<file path="src/rtl/fir_sample_fetch_if.sv">
// Bundle of FIFO read-side and MAC tap-stream signals for fir_sample_fetch.
`timescale 1ns/1ps
interface fir_sample_fetch_if #(
  parameter int DATA_W = 16,
  parameter int AW     = 6
);
  logic              fifo_empty;
  logic              fifo_rd_en;
  logic [DATA_W-1:0] fifo_rd_data;
  logic              flush;
  logic              tap_valid;
  logic              tap_ready;
  logic [DATA_W-1:0] tap_data;
  logic [AW-1:0]     tap_idx;
  logic              tap_last;
  logic [15:0]       sample_cnt;

  modport master (
    output fifo_empty, fifo_rd_data, flush, tap_ready,
    input  fifo_rd_en, tap_valid, tap_data, tap_idx, tap_last, sample_cnt
  );

  modport slave (
    input  fifo_empty, fifo_rd_data, flush, tap_ready,
    output fifo_rd_en, tap_valid, tap_data, tap_idx, tap_last, sample_cnt
  );
endinterface

</file>
<file path="src/rtl/fir_sample_fetch.sv">
// Pops one sample at a time from a FIFO into a circular history and streams
// x[n-k] for k = 0..TAPS-1 to a MAC over a valid/ready handshake.
`timescale 1ns/1ps
module fir_sample_fetch #(
  parameter int DATA_W = 16,
  parameter int TAPS   = 64,
  parameter int AW     = 6
) (
  input  logic             clk_r,
  input  logic             rstn,
  fir_sample_fetch_if.slave io_bus
);

  typedef enum logic [1:0] {IDLE, POP, CAPTURE, STREAM} state_t;

  state_t            r_state;
  state_t            w_next;
  logic [1:0]        r_rst_sync;
  logic              w_rst_n;
  logic [DATA_W-1:0] r_hist [TAPS];
  logic [AW-1:0]     r_wr_ptr;
  logic [AW-1:0]     r_tap_idx;
  logic [DATA_W-1:0] r_tap_data;
  logic [15:0]       r_sample_cnt;
  logic              w_hs;
  logic              w_last;
  logic [AW-1:0]     w_rd_ptr;

  // Reset asserts immediately but releases only after two clk_r edges.
  always_ff @(posedge clk_r or negedge rstn) begin
    if (!rstn) r_rst_sync <= 2'b00;
    else       r_rst_sync <= {r_rst_sync[0], 1'b1};
  end
  assign w_rst_n = r_rst_sync[1];

  assign w_last   = (r_tap_idx == AW'(TAPS - 1));
  assign w_hs     = (r_state == STREAM) && io_bus.tap_ready;
  assign w_rd_ptr = r_wr_ptr - r_tap_idx - AW'(1);

  always_ff @(posedge clk_r or negedge w_rst_n) begin
    if (!w_rst_n) r_state <= IDLE;
    else          r_state <= w_next;
  end

  always_comb begin
    w_next = r_state;
    case (r_state)
      IDLE:    if (!io_bus.fifo_empty) w_next = POP;
      POP:     w_next = CAPTURE;
      CAPTURE: w_next = STREAM;
      STREAM:  if (w_hs && w_last) w_next = IDLE;
      default: w_next = IDLE;
    endcase
    if (io_bus.flush) w_next = IDLE;
  end

  // Flush wipes history and stream state, overriding any capture or handshake.
  always_ff @(posedge clk_r or negedge w_rst_n) begin
    if (!w_rst_n) begin
      for (int i = 0; i < TAPS; i++) r_hist[i] <= '0;
      r_wr_ptr     <= '0;
      r_tap_idx    <= '0;
      r_tap_data   <= '0;
      r_sample_cnt <= '0;
    end else if (io_bus.flush) begin
      for (int i = 0; i < TAPS; i++) r_hist[i] <= '0;
      r_wr_ptr     <= '0;
      r_tap_idx    <= '0;
      r_tap_data   <= '0;
      r_sample_cnt <= '0;
    end else begin
      case (r_state)
        CAPTURE: begin
          r_hist[r_wr_ptr] <= io_bus.fifo_rd_data;
          r_tap_data       <= io_bus.fifo_rd_data;
          r_tap_idx        <= '0;
          r_sample_cnt     <= r_sample_cnt + 16'd1;
        end
        STREAM: begin
          if (w_hs) begin
            if (w_last) begin
              r_wr_ptr <= r_wr_ptr + AW'(1);
            end else begin
              r_tap_idx  <= r_tap_idx + AW'(1);
              r_tap_data <= r_hist[w_rd_ptr];
            end
          end
        end
        default: ;
      endcase
    end
  end

  assign io_bus.fifo_rd_en = (r_state == POP);
  assign io_bus.tap_valid  = (r_state == STREAM);
  assign io_bus.tap_data   = r_tap_data;
  assign io_bus.tap_idx    = r_tap_idx;
  assign io_bus.tap_last   = w_last;
  assign io_bus.sample_cnt = r_sample_cnt;

endmodule

</file>
<file path="src/flat_wrapper.sv">
// flat-port wrapper written by rule: the top's interface ports become plain ports
module fir_sample_fetch_flat 
#(
  parameter int DATA_W = 16,
  parameter int TAPS   = 64,
  parameter int AW     = 6
)
  (clk_r, rstn, io_bus_fifo_empty, io_bus_fifo_rd_data, io_bus_flush, io_bus_tap_ready, io_bus_fifo_rd_en, io_bus_tap_valid, io_bus_tap_data, io_bus_tap_idx, io_bus_tap_last, io_bus_sample_cnt);
  fir_sample_fetch_if #(.DATA_W(DATA_W), .AW(AW)) io_bus_i ();
  input  logic clk_r;
  input  logic rstn;
  input wire logic [$bits(io_bus_i.fifo_empty)-1:0] io_bus_fifo_empty;
  input wire logic [$bits(io_bus_i.fifo_rd_data)-1:0] io_bus_fifo_rd_data;
  input wire logic [$bits(io_bus_i.flush)-1:0] io_bus_flush;
  input wire logic [$bits(io_bus_i.tap_ready)-1:0] io_bus_tap_ready;
  output wire logic [$bits(io_bus_i.fifo_rd_en)-1:0] io_bus_fifo_rd_en;
  output wire logic [$bits(io_bus_i.tap_valid)-1:0] io_bus_tap_valid;
  output wire logic [$bits(io_bus_i.tap_data)-1:0] io_bus_tap_data;
  output wire logic [$bits(io_bus_i.tap_idx)-1:0] io_bus_tap_idx;
  output wire logic [$bits(io_bus_i.tap_last)-1:0] io_bus_tap_last;
  output wire logic [$bits(io_bus_i.sample_cnt)-1:0] io_bus_sample_cnt;
  assign io_bus_i.fifo_empty = io_bus_fifo_empty;
  assign io_bus_i.fifo_rd_data = io_bus_fifo_rd_data;
  assign io_bus_i.flush = io_bus_flush;
  assign io_bus_i.tap_ready = io_bus_tap_ready;
  assign io_bus_fifo_rd_en = io_bus_i.fifo_rd_en;
  assign io_bus_tap_valid = io_bus_i.tap_valid;
  assign io_bus_tap_data = io_bus_i.tap_data;
  assign io_bus_tap_idx = io_bus_i.tap_idx;
  assign io_bus_tap_last = io_bus_i.tap_last;
  assign io_bus_sample_cnt = io_bus_i.sample_cnt;
  fir_sample_fetch #(.DATA_W(DATA_W), .TAPS(TAPS), .AW(AW)) u_core (.clk_r(clk_r), .rstn(rstn), .io_bus(io_bus_i));
endmodule
</file>
<file path="config.mk">
export PLATFORM = ihp-sg13g2
export DESIGN_NAME = fir_sample_fetch_flat
export DESIGN_NICKNAME = d
export VERILOG_FILES = /design/src/rtl/fir_sample_fetch_if.sv /design/src/rtl/fir_sample_fetch.sv /design/src/flat_wrapper.sv
export SDC_FILE = /design/constraint.sdc
export NUM_CORES = 1
export LEC_CHECK = 0
export BUFFER_PORTS_ARGS = -buffer_cell sg13g2_buf_2
export CORE_UTILIZATION = 57
export DETAILED_ROUTE_END_ITERATION = 8
export PLACE_DENSITY = 0.78
export SLEW_MARGIN = 20
export SYNTH_ARGS = -nofsm -noshare
export SYNTH_HDL_FRONTEND = slang
export SYNTH_SLANG_ARGS = --single-unit
</file>
<file path="constraint.sdc">
create_clock -name clk_r -period 19.3 [get_ports clk_r]
set_input_delay 3.86 -clock clk_r [delete_from_list [all_inputs] [get_ports clk_r]]
set_output_delay 3.86 -clock clk_r [all_outputs]
set_load 0.03 [all_outputs]
</file>
* Yosys cells after proc, flatten, opt, wreduce, memory -nomap -nowiden
Index checks and enable logic that the tools add are counted.
** Word-level totals
- Flip-flop bits (word level) :: 1072
- Output and inout bits :: 41
** Operators by class
- Add/sub/neg operators :: 5
- Magnitude comparators :: 3
- Equality and inequality tests :: 8
- Multiplexer cells :: 26
- Bitwise logic cells :: 2
- Reductions and logical operators :: 12
** Operators with widths (number)
- two-way mux 1024 bit :: 2
- bitwise mux 1024 bit :: 1
- two-way mux 16 bit :: 8
- binary-select mux 16 bit (select 6 bit) :: 1
- demux 16 bit (select 6 bit) :: 1
- two-way mux 6 bit :: 7
- case mux 16 bit (2 select lines) :: 1
- adder 16 x 1 -> 16 bit (second input constant) :: 1
- greater-or-equal comparator 7 bit (second input constant) :: 2
- inverter 6 -> 7 bit :: 2
- adder 6 x 1 -> 6 bit (second input constant) :: 2
- case mux 6 bit (2 select lines) :: 1
- case mux 2 bit (4 select lines) :: 1
- nonzero test 2 bit :: 4
- less-than comparator 7 x 1 -> 1 bit (second input constant) :: 1
- equality test 6 bit (second input constant) :: 1
- two-way mux 2 bit :: 3
- inequality test 3 x 2 -> 1 bit (second input constant) :: 2
- inequality test 3 bit (second input constant) :: 2
- AND reduction 3 bit :: 2
- subtractor 6 x 1 -> 6 bit (second input constant) :: 1
- subtractor 6 bit :: 1
- equality test 2 bit (second input constant) :: 2
- logical AND 1 bit :: 3
- 4 further kinds :: 4

* Longest topological paths before layout
Gate-level depths: netlist of run 1.
- Word-level depth :: 10
- Gate-level depth with buffers :: 15

* Worst setup path after synthesis of run 1
No wires, ideal clock.
- Kind :: input-to-reg
- Start point :: in io_bus_tap_ready
- End point :: reg u_core.r_tap_data[10] (netlist: u_core.io_bus.tap_data[10])
- Library setup time :: 0.128 ns
- Arrival :: 4.742 ns
- Path slack :: 14.430 ns
- Stages on the path :: 11
- Path buffers :: 4
- Cell sequence :: o21ai_1 -> nand2_1 -> a21oi_1 -> buf_8 -> or3_1 -> buf_8 -> nor2_1 -> buf_4 -> buf_4 -> a221oi_1 -> o21ai_1
** On the way
- Cells in the longest elaborated chain, start to end :: 3
** Ends and longest elaborated chain
- start, declared :: RTL line flat_wrapper.sv:15 : input wire logic [$bits(io_bus_i.tap_ready)-1:0] io_bus_tap_ready;
- logical AND 1 bit :: RTL line fir_sample_fetch.sv:37 : assign w_hs = (r_state == STREAM) && io_bus.tap_ready;
- inequality test 3 x 2 -> 1 bit (no line)
- AND reduction 3 bit (no line)
- end signal, assigned :: RTL line fir_sample_fetch.sv:75 : r_tap_data <= io_bus.fifo_rd_data;
- end signal, assigned :: RTL line fir_sample_fetch.sv:85 : r_tap_data <= r_hist[w_rd_ptr];
- end, declared :: RTL line fir_sample_fetch.sv:23 : logic [DATA_W-1:0] r_tap_data;
No other way between the ends.
A chain may end at the register's enable or synchronous reset.

* Worst setup path after layout of run 1
- Start point :: reg u_core.r_wr_ptr[1]
- End point :: reg u_core.r_tap_data[12] (netlist: u_core.io_bus.tap_data[12])
** On the way
- Cells in the longest elaborated chain, start to end :: 10
** Ends and longest elaborated chain
- start, declared :: RTL line fir_sample_fetch.sv:21 : logic [AW-1:0] r_wr_ptr;
- start signal, assigned :: RTL line fir_sample_fetch.sv:82 : r_wr_ptr <= r_wr_ptr + AW'(1);
- subtractor 6 bit :: RTL line fir_sample_fetch.sv:38 : assign w_rd_ptr = r_wr_ptr - r_tap_idx - AW'(1);
- subtractor 6 x 1 -> 6 bit :: RTL line fir_sample_fetch.sv:38
- inverter 6 -> 7 bit (implied by the code) :: RTL line fir_sample_fetch.sv:85
- binary-select mux 16 bit (select 6 bit) :: RTL line fir_sample_fetch.sv:85
- two-way mux 16 bit (implied by the code) (2 in a row) :: RTL line fir_sample_fetch.sv:85
- two-way mux 16 bit :: RTL line fir_sample_fetch.sv:81 : if (w_last) begin
- two-way mux 16 bit :: RTL line fir_sample_fetch.sv:80 : if (w_hs) begin
- case mux 16 bit (2 select lines) :: RTL line fir_sample_fetch.sv:72 : case (r_state)
- two-way mux 16 bit :: RTL line fir_sample_fetch.sv:65 : end else if (io_bus.flush) begin
No other way between the ends. The select of a mux whose other input is x is not followed.

==> flow_summary_export.csv, run 1 <==
group,metric,value,unit
final_layout,mostFrequentLayoutCells,"nand2_1, dfrbpq_1, a21oi_1, buf_1, mux4_1",
worst_hold_path,hold_depth,0,
cts,cts_setup_buffers,0,
cts,cts-root-buf,"buf_16",
sta,drv_fanout,1,
critical_path,rr_endpoint,"u_core.io_bus.tap_data[12]$_DFFE_PN0P_",
sta,fin_crit,5.63,ns
final_layout,fin_cells,7027,
global_route,antenna_found_initial,0,
yosys,synth_top_cell_by_area,"dfrbpq_1",
placement,io_buffers,61,
sta,rsz0062_at_grt,"no",
die,die_h,470,µm
routing,wl_metal2,118000,µm
critical_path,rr_worst_depth,18,
yosys,ys_ff_latch,1072,
routing,drcViolationCount,0,
sta,worst_pin_slew,1.79,ns
pwr,p_per_area,46.2,nW/µm²
routing,routed.top_layer,"Metal5",
cts,insertion_delay,0.42,ns
pwr,power,5410,µW
yosys,synth_cells,6497,
routing,dr_wl_metal4,22500,µm
global_route,grt-ovfl-total,0,
critical_path,cp_cell_sequence,"xor2_1, buf_1, buf_1, buf_1, buf_1, buf_1, buf_1, buf_1, buf_1, buf_1, buf_1, buf_1, mux4_1, mux4_1, nand2_1, o21ai_1, a221oi_1, o21ai_1",
critical_path,crit_top_cell,"buf_1",
sta,timing.fmax,178,MHz
routing,detail-route-antenna-nets,0,
placement,place_congestion,0.527,
die,rows,114,
yosys,ys_warn_count,1,
global_route,grt_pass1_wl,379000,µm
final_layout,layout_commonest_cell,"nand2_1",
yosys,synth-seq-area-share,48.6,%
yosys,synth_ff_type,"dfrbpq_1",
die,core_area,187000,µm²
routing,post_drt_wl_per_cell,36.2,µm
critical_path,slowest_stage,"buf_1",
sta,fin_worst_skew,0.0224,ns
routing,via_per_inst,7.42,
cts,htree_levels,5,
cts,hold_buffers,0,
run_status,status,"finished with violations",
critical_path,required,19.58,ns
global_route,grt_pass1_vias,49400,
cts,clk_path_buf_depth,4,
die,die_area,221000,µm²
yosys,yosysUniqueCellTypes,37,
final_layout,fin_nets,7044,
yosys,synth.avg_cell_area,16.6,µm²
die,initial_utilization,57.6,%
cts,numClockSinks,1072,
worst_hold_path,hp-class,"flip-flop to flip-flop",
sta,hold_slack,0.192,ns
critical_path,cp.arrival,5.91,ns
placement,numPlacedInstances,6838,
cts,clk_pin_slew,0.03,ns
critical_path,cp-end-kind,"flip-flop",
placement,hpwlAfterDp,190000,µm
critical_path,critPathLaunch,"u_core.r_wr_ptr[1]$_DFFE_PN0P_",
sta,period_share,29.2,%
cts,cts_repair_resize_count,0,
critical_path,path_buf_inv,11,
final_layout,utilization,62.5,%
sta,final_hold_viol_count,0,
routing,vias,52100,
worst_hold_path,min_to,"u_core.r_rst_sync[1]$_DFF_PN0_",
critical_path,cpPeakStageDelay,0.43,ns
yosys,synth_area_leaders,"dfrbpq_1, nand2_1, mux4_1",
global_route,grt_max_degree,17,
job,cap_violations,0,
die,nWellTaps,0,
cts,cts_buffers,183,
pwr,irDropWorstVdd,1540,µV
yosys,synth_fp_nets,6518,
critical_path,reg2reg_slack,13.67,ns
routing,first_pass_iters,8,
die,ios,62,
critical_path,critPathKind,"flip-flop to flip-flop",
sta,tns,0,ns
critical_path,critical_path.top_delay_family,"buffers and inverters",
final_layout,antenna_cells,0,
critical_path,r2r_start,"u_core.r_wr_ptr[1]$_DFFE_PN0P_",
yosys,synth_top_area_share,48.6,%
sta,setup-violations-final,0,
cts,cts_tree,"built",
critical_path,crit_path_start_kind,"flip-flop",
sta,relSlewSlack,28.5,%
routing,routed_wl,254000,µm
final_layout,drive_above_1_share,3.79,%
worst_hold_path,hold_start,"u_core.r_rst_sync[0]$_DFF_PN0_",
die,die_w,470,µm
run_status,violations,"fanout limit",
sta,report.final.slew_viol_count,0,
yosys,syn-cell-area,108000,µm²
global_route,track_usage,14.4,%
final_layout,syn_to_final_growth,8.45,%
routing,wl_metal3,113000,µm
routing,drt-initial-drc-count,4586,
critical_path,crit_fanout,8,
pwr,leakage,5.09,µW
==> layer usage <==
| layer | track usage [%] | up-vias |
|---|---|---|
| Metal1 | - | 24200 |
| Metal2 | 35.1 | 24900 |
| Metal3 | 22.6 | 2874 |
| Metal4 | 1.21 | 81 |
| Metal5 | 0.0337 | - |
==> worst max-delay path by stage <==
| stage | to | slack, ns | cells after the start |
|---|---|---|---|
| after floorplan | u_core.io_bus.sample_cnt[0]$_DFFE_PN0P_ | 1.03 | 0 |
| after global placement | u_core.r_hist[335]$_DFFE_PN0P_ | 13.36 | 12 |
| after detailed placement | u_core.r_hist[317]$_DFFE_PN0P_ | 13.32 | 12 |
| after CTS | u_core.io_bus.tap_data[12]$_DFFE_PN0P_ | 13.76 | 18 |
| after global routing | u_core.io_bus.tap_data[11]$_DFFE_PN0P_ | 13.46 | 18 |
| final | u_core.io_bus.tap_data[12]$_DFFE_PN0P_ | 13.67 | 18 |
==> report_power, final <==
group	switching (µW)	internal (µW)
clock network	710	1420
registers	5.11	3020
logic	157	95.6
total	871	4540
==> cell families (layout without fill, tap and decap cells) <==
family                 Yosys count  after routing  share of synthesized area (%)
AO/OA/AOI/OAI                 1170           1170                           10.1
other                            1              1                        0.00672
multiplexers                   322            322                           11.3
flip-flops                    1072           1072                           48.6
XOR/XNOR                        38             38                          0.511
buffers and inverters          768           1298                           7.03
AND/OR/NAND/NOR               3126           3126                           22.4
==> registers in the layout, summed over array words and instances (netlist names) <==
register / cells
u_core.io_bus.tap_data: 16
u_core.r_wr_ptr: 6
u_core.r_rst_sync: 2
u_core.r_hist: 1024
u_core.io_bus.sample_cnt: 16
u_core.io_bus.tap_idx: 6
u_core.r_state: 2
==> cell type report <==
type,count,area [µm²]
clock buffers,189,8570
fillers,8844,70300
inverters,10,54.4
multi-input cells,4656,47900
flip-flops and latches,1072,52500
tie cells,1,7.26
repair buffers,1099,8090
==> synthesized netlist by cell type (all sizes together) (14+ instances only) <==
cell    instances
nor3          233
a221oi         33
nor2          127
nor2b          14
o21ai          63
nand2b         40
nand2        2421
or4            14
mux4          320
xor2           14
nand4          18
xnor2          24
a21oi        1039
a22oi          33
dfrbpq       1072
and4           31
buf           758
nor4           41
and2           17
nand3         154
==> worst reg2reg max path: stages, from the launching register on <==
cell	delay (ns)
dfrbpq_1	0.24
xor2_1	0.22
buf_1	0.33
buf_1	0.33
buf_1	0.28
buf_1	0.38
buf_1	0.41
buf_1	0.30
buf_1	0.38
buf_1	0.43
buf_1	0.38
buf_1	0.42
buf_1	0.42
mux4_1	0.34
mux4_1	0.24
nand2_1	0.06
o21ai_1	0.09
a221oi_1	0.17
o21ai_1	0.08
==> metrics by stage <==
stage | setup slack, ns | instance area [µm²]
2_1_floorplan | 1.03 | 108000
6_report | 13.67 | 117000
3_3_place_gp | 13.36 | 109000
3_5_place_dp | 13.32 | 109000
5_1_grt | 13.46 | 117000
4_1_cts | 13.76 | 117000
No activity file was read; power rests on OpenSTA's default activity.
==> run 2, diff against run 1 <==
==> constraint.sdc (replaced) <==
create_clock -name clk_r -period 4.5 [get_ports clk_r]
set_input_delay 0.9 -clock clk_r [delete_from_list [all_inputs] [get_ports clk_r]]
set_output_delay 0.9 -clock clk_r [all_outputs]
set_load 0.03 [all_outputs]
==> run 2 against run 1 <==
The run still ends with fanout limit unresolved. Via count rose by 1.6%. Die area did not move. Flip-flop and latch count did not move. Register-to-register slack got worse by 13 ns. Non-clock buffer count rose by 21. Sequential share of layout area fell by 0.068 points. Design area rose by 0.16%. Setup slack got worse by 13 ns. Total power rose to 4.3 times the previous value. Count of clock-buffer cells in the layout did not move. Cell count rose by 0.30%. Highest routed layer unchanged.
==> flow_summary_export.csv, run 2 (same netlist as run 1, synthesis figures left out) <==
group,metric,value,unit
sta,final_hold_viol_count,0,
final_layout,layout_commonest_cell,"nand2_1",
global_route,grt_pass1_vias,49900,
cts,hold_buffers,0,
worst_hold_path,hold_depth,0,
die,core_area,187000,µm²
critical_path,crit_path_start_kind,"flip-flop",
cts,clk_path_buf_depth,4,
final_layout,largest_register_ffs,1024,
routing,detail-route-antenna-nets,0,
critical_path,critPathLaunch,"u_core.r_wr_ptr[1]$_DFFE_PN0P_",
cts,insertion_delay,0.42,ns
die,die_w,470,µm
routing,vias,53000,
sta,tns,0,ns
global_route,grt_max_degree,17,
routing,first_pass_iters,5,
routing,wl_metal3,117000,µm
run_status,status,"finished with violations",
routing,routed_wl,264000,µm
critical_path,required,4.78,ns
die,die_area,221000,µm²
pwr,irDropWorstVdd,10400,µV
critical_path,cp_cell_sequence,"buf_1, and2_1, a221oi_1, xnor2_1, buf_2, buf_1, buf_1, buf_1, nand2_1, nand3_1, nand4_1, o21ai_1, a221oi_1, o21ai_1",
critical_path,critical_path.top_delay_family,"buffers and inverters",
pwr,leakage,5.06,µW
final_layout,mostFrequentLayoutCells,"nand2_1, dfrbpq_1, buf_1, a21oi_1, mux4_1",
critical_path,cp.arrival,3.69,ns
cts,cts_tree,"built",
routing,via_per_inst,7.51,
sta,period_share,75.8,%
critical_path,rr_worst_depth,14,
routing,wl_metal2,122000,µm
global_route,track_usage,15.0,%
sta,setup-violations-final,0,
cts,htree_levels,5,
placement,place_congestion,0.544,
placement,hpwlAfterDp,198000,µm
placement,placed_area,109000,µm²
sta,worst_pin_slew,1.44,ns
sta,timing.fmax,293,MHz
sta,fin_crit,3.41,ns
final_layout,syn_to_final_growth,8.62,%
final_layout,antenna_cells,0,
critical_path,crit_fanout,8,
critical_path,critPathKind,"flip-flop to flip-flop",
placement,io_buffers,61,
cts,cts_buffers,183,
final_layout,fin_nets,7065,
die,nWellTaps,0,
critical_path,r2r_start,"u_core.r_wr_ptr[1]$_DFFE_PN0P_",
worst_hold_path,hp-class,"flip-flop to flip-flop",
die,rows,114,
final_layout,largest-register,"u_core.r_hist",
die,ios,62,
global_route,antenna_found_initial,0,
critical_path,crit_top_cell,"buf_1",
sta,fin_worst_skew,0.0140,ns
cts,cts-root-buf,"buf_16",
final_layout,drive_above_1_share,3.97,%
die,initial_utilization,57.6,%
cts,cts_repair_resize_count,0,
global_route,grt_pass1_wl,391000,µm
sta,rsz0062_at_grt,"no",
critical_path,cpPeakStageDelay,0.56,ns
routing,drcViolationCount,0,
run_status,violations,"fanout limit",
die,die_h,470,µm
worst_hold_path,hold_start,"u_core.r_rst_sync[0]$_DFF_PN0_",
cts,numClockSinks,1072,
routing,post_drt_wl_per_cell,37.4,µm
final_layout,fin_area,117000,µm²
critical_path,reg2reg_slack,1.09,ns
cts,clk_pin_slew,0.03,ns
sta,hold_slack,0.192,ns
critical_path,rr_endpoint,"u_core.io_bus.tap_data[11]$_DFFE_PN0P_",
sta,report.final.slew_viol_count,0,
critical_path,path_buf_inv,5,
routing,drt-initial-drc-count,4797,
job,cap_violations,0,
cts,cts_setup_buffers,0,
pwr,power,23200,µW
routing,dr_wl_metal4,24000,µm
worst_hold_path,min_to,"u_core.r_rst_sync[1]$_DFF_PN0_",
sta,relSlewSlack,42.7,%
global_route,grt-ovfl-total,0,
sta,drv_fanout,1,
critical_path,slowest_stage,"xnor2_1",
final_layout,utilization,62.6,%
critical_path,cp-end-kind,"flip-flop",
pwr,p_per_area,198,nW/µm²
-- run 2: cell types whose count changed in the layout (fill, tap and decap cells not counted), sizes merged --
cell  change
buf      +21
-- run 2: how the worst max path moves through the flow --
stage / end / depth (start not counted)
6_report: u_core.io_bus.tap_data[11]$_DFFE_PN0P_ / 14
5_1_grt: u_core.io_bus.tap_data[11]$_DFFE_PN0P_ / 14
4_1_cts: u_core.io_bus.tap_data[10]$_DFFE_PN0P_ / 15
3_5_place_dp: u_core.io_bus.tap_data[10]$_DFFE_PN0P_ / 15
3_3_place_gp: u_core.io_bus.tap_data[12]$_DFFE_PN0P_ / 10
2_1_floorplan: u_core.io_bus.sample_cnt[0]$_DFFE_PN0P_ / 0
-- run 2: stage by stage --
stage	cells	setup WS, ns
floorplan	6497	-4.87
global placement	6859	1.29
detailed placement	6859	1.26
CTS	7048	1.25
global route	7048	0.974
finish	7048	1.09
-- run 2: metal layers --
| metal | track usage (%) | up-vias | part of all wire, % |
|---|---|---|---|
| Metal1 | - | 24300 | - |
| Metal2 | 35.8 | 25600 | 46 |
| Metal3 | 23.5 | 3009 | 44 |
| Metal4 | 1.75 | 67 | 9.1 |
| Metal5 | 0.0306 | - | 0.27 |
-- run 2: final cells by class --
class	count	area (µm²)
Clock buffer	189	8570
Fill cell	8916	70100
Inverter	10	54.4
Multi-Input combinational cell	4656	47900
Sequential cell	1072	52500
Tie cell	1	7.26
Timing Repair Buffer	1120	8270
-- run 2: report_power, final --
part,switching (µW),internal (µW)
sequential,27.9,12900
combinational,673,412
clock,3070,6110
==> run 3, diff against run 2 <==
==> constraint.sdc (replaced) <==
create_clock -name clk_r -period 3 [get_ports clk_r]
set_input_delay 0.6 -clock clk_r [delete_from_list [all_inputs] [get_ports clk_r]]
set_output_delay 0.6 -clock clk_r [all_outputs]
set_load 0.03 [all_outputs]
==> run 3 against run 2 <==
The flow still finishes with violations (fanout limit). Combinational power rose by 52%. Setup slack lost 0.88 ns. Sequential power up 49%. Critical endpoint is now u_core.io_bus.tap_data[4]$_DFFE_PN0P_.
==> flow_summary_export.csv, run 3 (same netlist as run 1, synthesis figures left out) <==
group,metric,value,unit
routing,via_per_inst,7.48,
sta,fin_worst_skew,0.0178,ns
routing,detail-route-antenna-nets,0,
pwr,p_per_area,295,nW/µm²
sta,worst_pin_slew,0.742,ns
routing,drcViolationCount,0,
run_status,violations,"fanout limit",
final_layout,antenna_cells,0,
global_route,top_usage_layer,"Metal2",
die,die_area,221000,µm²
global_route,grt_pass1_wl,395000,µm
cts,clk_pin_slew,0.02,ns
critical_path,path_buf_inv,7,
global_route,use_metal4,1.86,%
final_layout,fin_nets,7147,
cts,insertion_delay,0.42,ns
routing,vias,53400,
final_layout,layout_commonest_cell,"nand2_1",
sta,relSlewSlack,70.4,%
critical_path,cpPeakStageDelay,0.28,ns
final_layout,mostFrequentLayoutCells,"nand2_1, dfrbpq_1, buf_1, a21oi_1, mux4_1",
final_layout,largest-register,"u_core.r_hist",
job,cap_violations,0,
final_layout,syn_to_final_growth,9.51,%
global_route,globalRoutemetal2Util,35.9,%
placement,numPlacedInstances,6940,
global_route,grt_pass1_vias,50700,
routing,routed_wl,267000,µm
critical_path,required,3.29,ns
sta,setup-violations-final,0,
critical_path,crit_fanout,8,
routing,post_drt_wl_per_cell,37.4,µm
critical_path,critPathKind,"flip-flop to flip-flop",
run_status,status,"finished with violations",
global_route,grt_max_degree,17,
final_layout,fin_cells,7130,
final_layout,drive_above_1_share,5.11,%
critical_path,cp.arrival,3.08,ns
critical_path,crit_path_start_kind,"flip-flop",
sta,timing.fmax,358,MHz
placement,io_buffers,61,
cts,clk_path_buf_depth,4,
die,initial_utilization,57.6,%
cts,numClockSinks,1072,
placement,pre_cts_slack,0.198,ns
sta,report.final.slew_viol_count,0,
cts,cts_tree,"built",
critical_path,slowest_stage,"buf_1",
cts,htree_levels,5,
cts,cts-root-buf,"buf_16",
global_route,antenna_found_initial,0,
routing,first_pass_iters,7,
global_route,grt-ovfl-total,0,
sta,worst_slack,0.209,ns
critical_path,crit_top_cell,"buf_1",
final_layout,fill_cells,8816,
die,die_w,470,µm
worst_hold_path,hp-class,"flip-flop to flip-flop",
cts,cts_buffers,183,
die,ios,62,
die,die_h,470,µm
sta,rsz0062_at_grt,"yes",
pwr,irDropWorstVdd,28700,µV
final_layout,largest_register_ffs,1024,
critical_path,critical_path.top_delay_family,"buffers and inverters",
global_route,track_usage,15.1,%
routing,drt-initial-drc-count,4627,
die,rows,114,
sta,period_share,93.0,%
placement,hpwlAfterDp,201000,µm
die,nWellTaps,0,
placement,place_congestion,0.568,
critical_path,cp-end-kind,"flip-flop",
global_route,metal3_usage,23.8,%
die,core_area,187000,µm²
sta,drv_fanout,1,
sta,final_hold_viol_count,0,
pwr,leakage,5.03,µW
sta,fin_crit,2.79,ns
critical_path,cp_cell_sequence,"buf_1, buf_1, buf_2, buf_1, buf_1, buf_1, buf_1, mux4_1, mux4_1, nand2_1, o21ai_1, a221oi_1, o21ai_1",
[run 3: cell count changes in the layout (fill, tap and decap cells not counted)]
cell	before	now
buf_8	0	11
buf_4	1	11
buf_2	73	136
buf_1	1046	1044
[run 3: final cells by class]
type                    instances  area [µm²]  area share [%]
tie cells                       1        7.26         0.00614
flip-flops and latches       1072       52500            44.4
clock buffers                 189        8570            7.25
inverters                      10        54.4          0.0460
multi-input cells            4656       47900            40.5
repair buffers               1202        9230            7.80
[run 3: worst paths after layout]
kind                                                      start                                     to  slack, ns  cells past startpoint
hold reg to reg                  u_core.r_rst_sync[0]$_DFF_PN0_         u_core.r_rst_sync[1]$_DFF_PN0_       0.19                      0
setup reg to reg           u_core.io_bus.tap_idx[0]$_DFFE_PN0P_  u_core.io_bus.tap_data[4]$_DFFE_PN0P_       0.21                     13
setup / recovery           u_core.io_bus.tap_idx[0]$_DFFE_PN0P_  u_core.io_bus.tap_data[4]$_DFFE_PN0P_       0.21                     13
max in group asynchronous        u_core.r_rst_sync[1]$_DFF_PN0_         u_core.r_hist[124]$_DFFE_PN0P_       1.47                      5
hold / removal                   u_core.r_rst_sync[0]$_DFF_PN0_         u_core.r_rst_sync[1]$_DFF_PN0_       0.19                      0
min in group asynchronous                                  rstn         u_core.r_rst_sync[1]$_DFF_PN0_       0.35                      1
[run 3: through the flow]
step           TNS (ns)  cell area, µm²  power (µW)  util (%)  hold slack, ns
2_1_floorplan  -6817.15          108000       21200         -           0.184
3_3_place_gp          0          110000       21200      58.5           0.186
3_5_place_dp          0          110000       21200      58.5           0.184
4_1_cts               0          118000       34700      63.1           0.192
5_1_grt        -0.00274          118000       35400      63.1           0.195
6_report              0          118000       34900      63.1           0.191
[run 3: metal layers]
layer | wire, µm | up-vias
Metal1 | - | 24500
Metal2 | 121000 | 25500
Metal3 | 118000 | 3278
Metal4 | 25600 | 104
Metal5 | 1640 | -
[run 3: timing repair]
action                                 4_1_cts  5_1_grt
setup buffers                                0        1
hold buffers                                 0        0
setup endpoints to repair                    0        2
gates resized for setup                      0        1
endpoints found under the hold margin        0        0
[run 3: where the power goes]
part | switching (µW) | internal (µW)
clock | 4610 | 9170
combinational | 1020 | 639
sequential | 40.4 | 19400
total | 5660 | 29200
